**config.mk**
```make
export PLATFORM = ihp-sg13g2
export DESIGN_NAME = hazard_ctrl
export DESIGN_NICKNAME = d
export VERILOG_FILES = /design/src/rtl/hazard_ctrl.sv
export SDC_FILE = /design/constraint.sdc
export NUM_CORES = 1
export LEC_CHECK = 0
export ABC_AREA = 1
export BUFFER_PORTS_ARGS = -buffer_cell sg13g2_buf_2
export CORE_MARGIN = 35
export CORE_UTILIZATION = 55
export CTS_CLUSTER_DIAMETER = 150
export DETAILED_ROUTE_END_ITERATION = 7
export GPL_ROUTABILITY_DRIVEN = 0
export PLACE_DENSITY = 0.93
export SLEW_MARGIN = 20
export SYNTH_ARGS = -nofsm -noshare
export SYNTH_HDL_FRONTEND = slang
export SYNTH_SLANG_ARGS = --single-unit
```
**constraint.sdc**
```tcl
create_clock -name clk_i -period 2.03 [get_ports clk_i]
set_input_delay 0.1015 -clock clk_i [delete_from_list [all_inputs] [get_ports clk_i]]
set_output_delay 0.1015 -clock clk_i [all_outputs]
set_load 0.02 [all_outputs]
```
**src/rtl/hazard_ctrl.sv**
```systemverilog
// Hazard control for a 5-stage pipeline: load-use stall, taken-branch flush,
// whole-pipeline freeze on memory busy with deferred flush, freeze timeout
// detection and saturating stall/flush performance counters.
module hazard_ctrl #(
  parameter int CNT_W      = 16,
  parameter int FREEZE_MAX = 255
) (
  input  logic             clk_i,
  input  logic             rst_i,
  input  logic [4:0]       ID_rs1_i,
  input  logic [4:0]       ID_rs2_i,
  input  logic             ID_uses_rs2_i,
  input  logic [4:0]       EX_rd_i,
  input  logic             EX_MemRead_i,
  input  logic             Branch_taken_i,
  input  logic             Mem_busy_i,
  output logic             Stall_o,
  output logic             Flush_o,
  output logic             PC_write_o,
  output logic             IDEX_bubble_o,
  output logic             Pipe_freeze_o,
  output logic             Err_o,
  output logic [CNT_W-1:0] Stall_cnt_o,
  output logic [CNT_W-1:0] Flush_cnt_o
);

  // One spare bit so that the freeze count plus one never wraps.
  localparam int FW = $clog2(FREEZE_MAX + 1) + 1;
  localparam logic [FW-1:0] FMAX = FW'(FREEZE_MAX);

  typedef enum logic {RUN, FREEZE} state_t;

  state_t          state_q, state_d;
  logic            flush_pend_q, flush_pend_d;
  logic [FW-1:0]   fcnt_q, fcnt_d, fcnt_inc;
  logic            err_q, err_d, err_now;
  logic [CNT_W-1:0] stall_cnt_q, stall_cnt_d;
  logic [CNT_W-1:0] flush_cnt_q, flush_cnt_d;

  logic lu;
  logic br_ok;

  // Load-use hazard against the load in EX; x0 never creates a dependency.
  assign lu = EX_MemRead_i && (EX_rd_i != 5'd0) &&
              ((EX_rd_i == ID_rs1_i) || (ID_uses_rs2_i && (EX_rd_i == ID_rs2_i)));

  // A branch outcome is only trusted when its operands are not waiting on a load.
  assign br_ok = Branch_taken_i && !lu;

  // Pipeline control outputs and FSM next state, all effective at the coming edge.
  always_comb begin
    state_d       = state_q;
    flush_pend_d  = flush_pend_q;
    Stall_o       = 1'b0;
    Flush_o       = 1'b0;
    PC_write_o    = 1'b1;
    IDEX_bubble_o = 1'b0;
    Pipe_freeze_o = 1'b0;
    if (rst_i) begin
      // Reset zeroes IF/ID and bubbles ID/EX so nothing stale issues.
      Flush_o       = 1'b1;
      PC_write_o    = 1'b0;
      IDEX_bubble_o = 1'b1;
      state_d       = RUN;
      flush_pend_d  = 1'b0;
    end else if (Mem_busy_i) begin
      Pipe_freeze_o = 1'b1;
      Stall_o       = 1'b1;
      PC_write_o    = 1'b0;
      state_d       = FREEZE;
      // Remember a taken branch seen while frozen; apply it on the way out.
      flush_pend_d  = (state_q == FREEZE) ? (flush_pend_q || br_ok) : br_ok;
    end else begin
      state_d      = RUN;
      flush_pend_d = 1'b0;
      if (((state_q == FREEZE) && flush_pend_q) || br_ok) begin
        Flush_o = 1'b1;
      end else if (lu) begin
        Stall_o       = 1'b1;
        PC_write_o    = 1'b0;
        IDEX_bubble_o = 1'b1;
      end
    end
  end

  // Freeze length tracking: fcnt_q holds completed busy cycles of the current
  // freeze, so the busy cycle numbered FREEZE_MAX raises the error.
  always_comb begin
    fcnt_inc = fcnt_q + FW'(1);
    err_now  = Mem_busy_i && (fcnt_inc >= FMAX);
    fcnt_d   = Mem_busy_i ? ((fcnt_q >= FMAX) ? FMAX : fcnt_inc) : '0;
    err_d    = err_q || err_now;
  end

  assign Err_o = !rst_i && (err_q || err_now);

  // Saturating performance counters.
  always_comb begin
    stall_cnt_d = stall_cnt_q;
    flush_cnt_d = flush_cnt_q;
    if (Stall_o && !(&stall_cnt_q)) stall_cnt_d = stall_cnt_q + CNT_W'(1);
    if (Flush_o && !(&flush_cnt_q)) flush_cnt_d = flush_cnt_q + CNT_W'(1);
  end

  assign Stall_cnt_o = stall_cnt_q;
  assign Flush_cnt_o = flush_cnt_q;

  // State registers; reset discards any pending flush and all statistics.
  always_ff @(posedge clk_i or posedge rst_i) begin
    if (rst_i) begin
      state_q      <= RUN;
      flush_pend_q <= 1'b0;
      fcnt_q       <= '0;
      err_q        <= 1'b0;
      stall_cnt_q  <= '0;
      flush_cnt_q  <= '0;
    end else begin
      state_q      <= state_d;
      flush_pend_q <= flush_pend_d;
      fcnt_q       <= fcnt_d;
      err_q        <= err_d;
      stall_cnt_q  <= stall_cnt_d;
      flush_cnt_q  <= flush_cnt_d;
    end
  end

endmodule

```
# Word level (Yosys, flattened, before mapping)
# Index checks and enable logic that the tools add are counted.
[word_totals] reg_bits=44 latchBits=0 ramBits=0 mem_bits_ro=0 in_bits=21 out_inout_bits=38 word_cells=53 n_memories=0
[op_classes] addsub=3 n_mul=0 n_div=0 order_cmp=2 eq_ne=2 shifts=0 muxes=20 bitwise=0 reduce_logical=20
[ops] cell="$add 16x1->16 const B" count=2
[ops] cell="$reduce_and 16->1" count=2
[ops] cell="$ge 9x8->1 const B" count=2
[ops] cell="$mux 1" count=18
[ops] cell="$mux 9" count=2
[ops] cell="$eq 5x5->1" count=2
[ops] cell="$add 9x1->9 const B" count=1
[ops] cell="$logic_and 1x1->1" count=9
[ops] cell="$reduce_bool 5->1" count=1
[ops] cell="$logic_not 1->1" count=4
[ops] cell="$logic_or 1x1->1" count=4

# Logic depth before layout (Yosys ltp)
# Gate-level depths: netlist of the first run.
[logic_depth] ltp_word=11 ltp_mapped=14 mapped_depth_nobuf=13

# Worst setup path after synthesis of the first run
# No wires, ideal clock.
[synth_path] path_kind="register to register" from="reg stall_cnt_q[0], in the netlist Stall_cnt_o[0]" to="reg stall_cnt_q[4], in the netlist Stall_cnt_o[4]" setup_ps=119 t_arrival_ps=1586 t_required_ps=1911 setup_slack_ps=324 path_stages_with_launch=12 n_path_buf=1 period_less_slack_ps=1706 path_cell_list="dfrbpq_1 -> nand2_2 -> nor3_2 -> nand4_1 -> nor3_2 -> nand3_1 -> nor3_2 -> nand3_1 -> nand2_2 -> buf_8 -> nand2_2 -> nand2_1"
[synth_via] elab_chain_cells=3 elab_cells_between_ends=4 cone_classes="1 x add/sub; 3 x reduce/logical"
[synth_rtl] item="start: declaration" line_no="37" source="logic [CNT_W-1:0] stall_cnt_q, stall_cnt_d;"
[synth_rtl] item="start signal: assignment" line_no="122" source="stall_cnt_q <= stall_cnt_d;"
[synth_rtl] item="branches (longest 3 deep; another with $add 16x1->16)"
# Parallel ways; which one is timed is not known.
# A chain may end at the register's enable or synchronous reset.

# Worst setup path in the final report of the first run
[layout_path] from="reg stall_cnt_q[0], in the netlist Stall_cnt_o[0]" to="reg stall_cnt_q[1], in the netlist Stall_cnt_o[1]"
# Same word-level chain as after synthesis.

==> out/results.ini, run 1 <==
[placement]
placedCellCount=376
dp_hpwl_mm=7.36
io_buffers=58
pre_cts_slack_ps=81.4

[global_route]
grt_max_degree=9
gr-usage-all-layers_pct=4.66
grt_pass1_wl_mm=13.5
grt_pass1_vias=2063
antenna_found_initial=0
gr-total-overflow=0

[pwr]
p_leak_nw=161
p_total_w=0.00207
power_density_mw_per_mm2=397
ir_drop_uv=3670

[final_layout]
multi_input_area_mm2=0.00204
final_cell_mix=nand2_1, buf_2, dfrbpq_1
fillers=381
regArea_mm2=0.00211
finalNonFillerCells=396
n_antenna_cell=0
final_nets=414
areaGrowthSynthToFinish_pct=18.3
final_common_cell=nand2_1
final_layout_size_suffix_gt1_share_pct=22.5

[flow_run]
max_cap_violations=0

[min_path]
hp-class=in -> reg

[critical_path]
crit_path_end_kind=flop
critPathRequiredTime_ps=2140
start_kind=flop
cp_data_arrival_time_ps=2000
crit_fanout=8
crit_type=reg -> reg

[logic_synthesis]
synth.avg_cell_area_um2=14.5
syn_inst=305
synth_nets=326
synth_seq_cells=43
syn_area_mm2=0.00441
yosysWarnings=1
ys_types=22
seq_area_frac_synth_pct=47.7

[sta]
whs_ps=51.4
timing.final.crit_share_pct=93.2
maxSlewViolCount=0
setup_ws_ps=138
setup_violations=0
slew_headroom_pct=89.8
min_period_ps=1890
drv_fanout=0
skew_ps=7.34
tightestPinTransition_ps=257
finalHoldViolations=0
fin_setup_tns_ps=0
max_freq_ghz=0.529

[cts]
cts_tree=done
clkTransAtPathRegs_ps=50
cts_hold_buf=0
clock-root-buffer=buf_4
cts.sinks=43
cts_buffers=9
clk_latency_ps=230
cts_resized=0
cts_setup_buffers=0
clockBufferDepth=2
htreeDepth=3

[die]
taps=0
core-area_mm2=0.00742
die-area_mm2=0.0255
num_rows=22
fp.dieH_um=160
start_util_pct=59.4
io_pins=59
die_w_um=160

[drt]
dr_total_vias=2141
wl_per_cell_um=22.7
wl_mm=9.01
post-route-drc-count=0
first_pass_iters=4
drtIter0Drc=92
drtAntennaViolNets=0
vias_per_cell=5.41

[outcome]
status=complete, no violations

routing by layer:
metal | routed length, µm | track usage, % | share of wire (%)
Metal4 | 229 | 0 | 2.5
Metal2 | 5350 | 12.9 | 59
Metal3 | 3420 | 6.42 | 38
Metal5 | 0 | 0 | 0
flip-flops by register name, indices dropped and copies added, names as in the netlist:
signal and cells:
Stall_cnt_o 16, state_q 1, Flush_cnt_o 16, err_q 1, flush_pend_q 1, fcnt_q 8
stage by stage:
step / util (%) / instance area [µm²]
after floorplan: - / 4410
after global placement: 67.5 / 5020
after detailed placement: 67.5 / 5020
after CTS: 69.7 / 5170
after global routing: 70.3 / 5220
final: 70.3 / 5220
worst paths after layout:
path,slack [ps],cells past startpoint,startpoint,endpoint
max,140,12,Stall_cnt_o[0]$_DFFE_PP0P_,Stall_cnt_o[1]$_DFFE_PP0P_
min,50,3,Mem_busy_i,fcnt_q[6]$_DFF_PP0_
max reg2reg,140,12,Stall_cnt_o[0]$_DFFE_PP0P_,Stall_cnt_o[1]$_DFFE_PP0P_
min reg2reg,290,2,err_q$_DFF_PP0_,err_q$_DFF_PP0_
max in group asynchronous,1080,5,rst_i,fcnt_q[4]$_DFF_PP0_
min in group asynchronous,220,2,rst_i,flush_pend_q$_DFF_PP0_
cell usage after synthesis:
| library cell | number | share of area [%] |
|---|---|---|
| o21ai_1 | 9 | 1.9 |
| buf_8 | 1 | 0.53 |
| nor2_1 | 26 | 4.3 |
| a22oi_1 | 1 | 0.25 |
| xnor2_1 | 16 | 5.3 |
| nand4_1 | 3 | 0.74 |
| nand2_2 | 14 | 3.5 |
| nand2_1 | 64 | 11 |
| nand2b_1 | 1 | 0.21 |
| nor4_1 | 2 | 0.49 |
| nor3_2 | 4 | 1.5 |
| nor4_2 | 1 | 0.49 |
| nand3_1 | 31 | 6.4 |
| nor2b_1 | 13 | 2.7 |
| buf_1 | 3 | 0.49 |
| dfrbpq_1 | 43 | 48 |
| nor2b_2 | 1 | 0.29 |
| nor3_1 | 5 | 1.0 |
| xor2_1 | 9 | 3.0 |
| buf_2 | 2 | 0.41 |
| inv_1 | 37 | 4.6 |
| a21oi_1 | 19 | 3.9 |
worst max-delay path, cell delays in order, from the launching register on:
cell and delay [ps]:
dfrbpq_1 250, nand2_2 100, nor3_2 160, nand4_1 140
buf_2 110, nor3_2 130, nand3_1 210, nor3_2 120
nand3_1 160, buf_1 120, buf_1 150, nand3_1 60
nand2_1 60
cell families (layout without fill, tap and decap cells):
group,Yosys count,in the layout,synth area share [%]
AO/OA/AOI/OAI,29,29,6.00
XOR/XNOR,25,25,8.22
buffers and inverters,43,134,6.00
flip-flops,43,43,47.7
AND/OR/NAND/NOR,165,165,32.0
power by group:
group          total, W  switching [W]  internal, W
logic          0.000369       0.000201     0.000168
clock network  0.000358       0.000188     0.000170
registers       0.00134      0.0000762      0.00127
total           0.00207       0.000465      0.00161
layout make-up:
class	instances	share of cell area (%)
clock buffers	9	2.50
clock inverters	5	0.522
repair buffers	83	13.6
flip-flops and latches	43	40.4
inverters	37	3.86
multi-input cells	219	39.1
No activity file was read; power rests on OpenSTA's default activity.
==> run 2, diff against run 1 <==
--- a/config.mk
+++ b/config.mk
@@ -13,6 +13,7 @@
 export DETAILED_ROUTE_END_ITERATION = 7
 export GPL_ROUTABILITY_DRIVEN = 0
 export PLACE_DENSITY = 0.93
+export RECOVER_POWER = 25
 export SLEW_MARGIN = 20
 export SYNTH_ARGS = -nofsm -noshare
 export SYNTH_HDL_FRONTEND = slang
==> out/results.ini, run 2 (synthesized netlist as in run 1, its figures left out) <==
[critical_path]
r2r-end=Stall_cnt_o[1]$_DFFE_PP0P_
ff2ff_setup_slack_ps=140  ; about the same
crit_type=reg -> reg
cp_data_arrival_time_ps=2000  ; about the same
crit_family=simple AND/OR/NAND/NOR gates
crit_path_end_kind=flop
reg2reg_depth=12  ; unchanged
cp_cell_sequence=nand2_2, nor3_2, nand4_1, buf_2, nor3_2, nand3_1, nor3_2, nand3_1, buf_1, buf_1, nand3_1, nand2_1
crit_fanout=8  ; unchanged
worstReg2RegStart=Stall_cnt_o[0]$_DFFE_PP0P_
cpMaxStageDelayCell=dfrbpq_1
cpPeakStageDelay_ps=260  ; about the same
path_buf_inv=3  ; unchanged
critPathRequiredTime_ps=2140  ; about the same
start_kind=flop

[sta]
skew_ps=7.08  ; -0.255 ps
finalHoldViolations=0  ; unchanged
max_freq_ghz=0.529  ; +0.15%
slew_headroom_pct=89.6  ; -0.17 points
drv_fanout=0  ; unchanged
tightestPinTransition_ps=261  ; +4.15 ps
min_period_ps=1890  ; -2.90 ps
setup_ws_ps=141  ; +2.90 ps
setup_violations=0  ; unchanged
timing.final.crit_share_pct=93.1  ; -0.14 points
maxSlewViolCount=0  ; unchanged

[pwr]
p_sw_w=0.000465  ; about the same
switching_share_pct=22.5  ; about the same
p_int_w=0.00161  ; about the same
pwr-share-clk_pct=17.3  ; about the same
p_leak_nw=160  ; -0.37%
power_density_mw_per_mm2=398  ; +0.26%
combPwrFrac_pct=17.9  ; about the same
p_seq_share_pct=64.9  ; about the same
ir_drop_uv=3940  ; +7.3%
p_total_w=0.00207  ; about the same

[die]
fp.dieH_um=160  ; unchanged
io_pins=59  ; unchanged
die-area_mm2=0.0255  ; unchanged
start_util_pct=59.4  ; unchanged
core-area_mm2=0.00742  ; unchanged
die_w_um=160  ; unchanged
num_rows=22  ; unchanged
taps=0  ; unchanged

[drt]
post-route-drc-count=0  ; unchanged
dr_wl_metal3_mm=3.46  ; +0.91%
wl_per_cell_um=22.8  ; about the same
first_pass_iters=5  ; +1
metal4_length_um=182  ; -21%
drtAntennaViolNets=0  ; unchanged
metal2_length_mm=5.38  ; +0.43%
dr_total_vias=2154  ; +0.61%
top_layer_used=Metal4
drtIter0Drc=79  ; -14%
wl_mm=9.01  ; about the same
vias_per_cell=5.44  ; +0.61%

[cts]
htreeDepth=3  ; unchanged
clkTransAtPathRegs_ps=50  ; about the same
cts.sinks=43  ; unchanged
cts_tree=done
cts_resized=0  ; unchanged
cts_buffers=9  ; unchanged
clk_latency_ps=230  ; about the same
clock-root-buffer=buf_4
clockBufferDepth=2  ; unchanged

[final_layout]
areaGrowthSynthToFinish_pct=17.9
fin_area_mm2=0.00520  ; -0.28%
final_cell_mix=nand2_1, buf_2, dfrbpq_1
final_layout_size_suffix_gt1_share_pct=20.5  ; -2.0 points
final_nets=414  ; unchanged
finalNonFillerCells=396  ; unchanged
n_antenna_cell=0  ; unchanged
final_common_cell=nand2_1

[flow_run]
max_cap_violations=0  ; unchanged

[min_path]
whs_path_depth=3  ; unchanged
hold_start=Mem_busy_i
hold_end=fcnt_q[6]$_DFF_PP0_
hp-class=in -> reg

[global_route]
antenna_found_initial=0  ; unchanged
grt_pass1_wl_mm=13.5  ; unchanged
grt_pass1_vias=2063  ; unchanged
grt_max_degree=9  ; unchanged
gr-total-overflow=0  ; unchanged
gr-usage-all-layers_pct=4.66  ; unchanged

[placement]
dp_hpwl_mm=7.36  ; unchanged
place_area_mm2=0.00502  ; unchanged
placedCellCount=376  ; unchanged
io_buffers=58  ; unchanged
pre_cts_slack_ps=81.4  ; unchanged

[outcome]
status=complete, no violations

run 2: cell count changes in the layout (fill, tap and decap cells not counted):
cell	change
buf_1	+8
buf_2	-8
run 2: layout make-up:
cell class / instances / area [µm²]
clock buffer: 9 / 131
clock inverter: 5 / 27.2
fill: 385 / 2220
inverter: 37 / 201
multi-input combinational: 219 / 2040
sequential: 43 / 2110
timing repair buffer: 83 / 697
run 2: power by group through the flow:
| stage | Combinational, W | Clock [W] | Sequential (W) |
|---|---|---|---|
| final | 0.000370 | 0.000357 | 0.00134 |
| after global routing | 0.000407 | 0.000402 | 0.00135 |
| after CTS | 0.000381 | 0.000370 | 0.00134 |
| after detailed placement | 0.000379 | 0 | 0.00136 |
| after global placement | 0.000372 | 0 | 0.00135 |
| after floorplan | 0.000189 | 0 | 0.00140 |
run 2: stage by stage:
| step | hold slack [ps] | util, % | setup TNS, ps |
|---|---|---|---|
| 4_1_cts | 35.6 | 69.7 | 0 |
| 6_report | 61.1 | 70.1 | 0 |
| 3_5_place_dp | 283 | 67.5 | 0 |
| 2_1_floorplan | 199 | - | 0 |
| 5_1_grt | 46.1 | 70.1 | -0.0397 |
| 3_3_place_gp | 276 | 67.5 | 0 |
run 2: how the worst max path moves through the flow:
stage | start | end | slack [ps] | depth (start not counted)
floorplan | Stall_cnt_o[0]$_DFFE_PP0P_ | Stall_cnt_o[4]$_DFFE_PP0P_ | 320 | 11
global placement | Stall_cnt_o[0]$_DFFE_PP0P_ | Stall_cnt_o[4]$_DFFE_PP0P_ | 230 | 11
detailed placement | Stall_cnt_o[0]$_DFFE_PP0P_ | Stall_cnt_o[8]$_DFFE_PP0P_ | 80 | 11
CTS | Stall_cnt_o[0]$_DFFE_PP0P_ | Stall_cnt_o[6]$_DFFE_PP0P_ | 60 | 11
global route | Stall_cnt_o[0]$_DFFE_PP0P_ | Stall_cnt_o[5]$_DFFE_PP0P_ | -0.04 | 12
finish | Stall_cnt_o[0]$_DFFE_PP0P_ | Stall_cnt_o[1]$_DFFE_PP0P_ | 140 | 12
run 2: worst min-delay path: stages:
cell     delay [ps]
buf_1            70
o21ai_1          40
a21oi_1          40
run 2: repair_timing:
item / 4_1_cts / 5_1_grt
setup endpoints to repair: 0 / 13
hold buffers: 0 / 0
setup buffers: 0 / 6
run 2: metal layers:
metal / up-vias / track usage (%)
Metal1: 1183 / -
Metal3: 40 / 6.42
Metal2: 931 / 12.9
Metal4: 0 / 0
Metal5: - / 0
==> run 3, diff against run 2 <==
--- a/config.mk
+++ b/config.mk
@@ -5,10 +5,9 @@
 export SDC_FILE = /design/constraint.sdc
 export NUM_CORES = 1
 export LEC_CHECK = 0
-export ABC_AREA = 1
 export BUFFER_PORTS_ARGS = -buffer_cell sg13g2_buf_2
 export CORE_MARGIN = 35
-export CORE_UTILIZATION = 55
+export CORE_UTILIZATION = 54
 export CTS_CLUSTER_DIAMETER = 150
 export DETAILED_ROUTE_END_ITERATION = 7
 export GPL_ROUTABILITY_DRIVEN = 0
==> out/results.ini, run 3 <==
[global_route]
grt_max_degree=9  ; unchanged
antenna_found_initial=0  ; unchanged
grt_pass1_wl_mm=13.1  ; -2.7%
gr-usage-all-layers_pct=4.82  ; +0.15 points
gr-total-overflow=0  ; unchanged
grt_pass1_vias=1941  ; -5.9%

[drt]
first_pass_iters=4  ; -1
wl_mm=8.78  ; -2.5%
post-route-drc-count=0  ; unchanged
vias_per_cell=6.03  ; +11%
drtIter0Drc=141  ; +78%
wl_per_cell_um=27.7  ; +22%
drtAntennaViolNets=0  ; unchanged
dr_total_vias=1913  ; -11%

[final_layout]
areaGrowthSynthToFinish_pct=17.8
fillers=354  ; -8.1%
fin_area_mm2=0.00480  ; -7.7%
regArea_mm2=0.00211  ; unchanged
final_nets=335  ; -19%
multi_input_area_mm2=0.00182  ; -11%
final_common_cell=buf_2
final_cell_mix=buf_2, dfrbpq_1, inv_1
final_layout_size_suffix_gt1_share_pct=19.9  ; -0.58 points
n_antenna_cell=0  ; unchanged

[logic_synthesis]
synthSimpleGateAreaFrac_pct=21.9  ; -10 points
yosys_most_used_dff=dfrbpq_1
yosysWarnings=1  ; unchanged
synth_nets=258  ; -21%
synth_seq_cells=43  ; unchanged
yosys.area.top_type=dfrbpq_1
synth_comb_area_leader=simple AND/OR/NAND/NOR gates
yosys-mux-area-fraction_pct=2.71  ; +2.7 points
synth_area_leaders=dfrbpq_1, xor2_1, xnor2_1
synth_compound_area_share_pct=6.76  ; +0.76 points
seq_area_frac_synth_pct=51.6  ; +3.9 points
synth_top_area_share_pct=51.6  ; +3.9 points
synth.avg_cell_area_um2=17.2  ; +19%
syn_inst=237  ; -22%
ys_types=29  ; +32%
syn_area_mm2=0.00408  ; -7.6%
synthXorXnorAreaFrac_pct=13.2  ; +4.9 points
yosys.cell_count.top_type=dfrbpq_1
synthTopCellsByCount=dfrbpq_1, nor2_1, inv_1

[die]
num_rows=22  ; unchanged
die-area_mm2=0.0246  ; -3.3%
core-area_mm2=0.00719  ; -3.2%
start_util_pct=56.8  ; -2.7 points
die_w_um=157  ; -1.7%
taps=0  ; unchanged
io_pins=59  ; unchanged
fp.dieH_um=157  ; -1.7%

[critical_path]
crit_type=reg -> reg
crit_fanout=8  ; unchanged
cp_data_arrival_time_ps=1740  ; -260 ps
crit_path_end_kind=flop
ff2ff_setup_slack_ps=380  ; +240 ps
critPathRequiredTime_ps=2130  ; about the same
start_kind=flop

[pwr]
p_leak_nw=173  ; +7.7%
ir_drop_uv=5150  ; +31%
p_total_w=0.00238  ; +15%
power_density_mw_per_mm2=495  ; +24%

[sta]
tightestPinTransition_ps=423  ; +162 ps
drv_fanout=0  ; unchanged
slew_headroom_pct=83.1  ; -6.5 points
maxSlewViolCount=0  ; unchanged
min_period_ps=1650  ; -243 ps
setup_violations=0  ; unchanged
grt_setup_unrepaired=no
fin_setup_tns_ps=0  ; unchanged
whs_ps=65.8  ; +4.69 ps
skew_ps=7.75  ; +0.664 ps
max_freq_ghz=0.608  ; +15%
timing.final.crit_share_pct=81.1  ; -12 points
finalHoldViolations=0  ; unchanged

[cts]
cts_tree=done
clk_latency_ps=230  ; about the same
clock-root-buffer=buf_4
cts_resized=0  ; unchanged
cts_setup_buffers=0  ; unchanged
clkTransAtPathRegs_ps=40  ; about the same
clockBufferDepth=2  ; unchanged
cts_hold_buf=0  ; unchanged
htreeDepth=3  ; unchanged
cts.sinks=43  ; unchanged
cts_buffers=9  ; unchanged

[min_path]
hp-class=in -> reg

[flow_run]
max_cap_violations=0  ; unchanged

[placement]
place_area_mm2=0.00466  ; -7.1%
io_buffers=58  ; unchanged
dp_hpwl_mm=7.30  ; -0.79%

[outcome]
status=complete, no violations

==> run 3: cell types whose count changed in the layout (fill, tap and decap cells not counted), sizes merged, moves of 5 or more <==
cell / delta
nor2b: -14
and2: +9
buf: -14
xor2: +14
mux2: +6
nand2: -62
nand3: -23
o21ai: -5
a221oi: +5
a21oi: -8
nand4: +7
nor3: +5
inv: -13
==> run 3: cell type report <==
type                       instances  area share (%)
multi-input combinational        167            37.8
sequential                        43            43.8
timing repair buffer              69            12.3
inverter                          24            2.72
clock buffer                       9            2.72
clock inverter                     5           0.566
==> run 3: path summary, 6_finish.rpt <==
check | startpoint | endpoint | cells after the start
setup / recovery | Stall_cnt_o[0]$_DFFE_PP0P_ | Stall_cnt_o[10]$_DFFE_PP0P_ | 7
hold / removal | Mem_busy_i | fcnt_q[5]$_DFF_PP0_ | 2
setup reg to reg | Stall_cnt_o[0]$_DFFE_PP0P_ | Stall_cnt_o[10]$_DFFE_PP0P_ | 7
hold reg to reg | Flush_cnt_o[3]$_DFFE_PP0P_ | Flush_cnt_o[3]$_DFFE_PP0P_ | 1
max in group asynchronous | rst_i | Flush_cnt_o[4]$_DFFE_PP0P_ | 5
min in group asynchronous | rst_i | Stall_cnt_o[15]$_DFFE_PP0P_ | 3
==> run 3: report_power, final <==
group          switching [W]  internal (W)
Clock               0.000187      0.000170
Sequential          0.000123       0.00139
Combinational       0.000299      0.000212
==> run 3: worst max-delay path, cell delays in order (launching register included) <==
cell and delay, ps:
dfrbpq_1 240, nand4_1 230, nor4_1 260, and4_1 210
or4_1 170, buf_1 200, nor4_1 100, xor2_1 100
==> run 3: through the flow <==
| step | util, % | cells | worst slack (ps) |
|---|---|---|---|
| finish | 66.9 | 317 | 384 |
| global route | 66.9 | 317 | 242 |
| global placement | 64.9 | 303 | 504 |
| detailed placement | 64.9 | 303 | 429 |
| CTS | 67.1 | 317 | 395 |
| floorplan | - | 237 | 540 |
==> run 3: logic make-up after synthesis <==
family,after synthesis
AOI/OAI and AO/OA,25
xor gates and xnor gates,37
and+or+nand+nor,99
DFF,43
buffers and inverters,27
muxes,6
==> run 3: metal layers <==
metal   vias to the layer above  global-route usage, %  wire length (µm)
Metal3                       64                   7.44              3690
Metal2                      855                   12.3              4810
Metal4                        0                      0               280
Metal5                        -                      0                 0
Metal1                      994                      -                 -
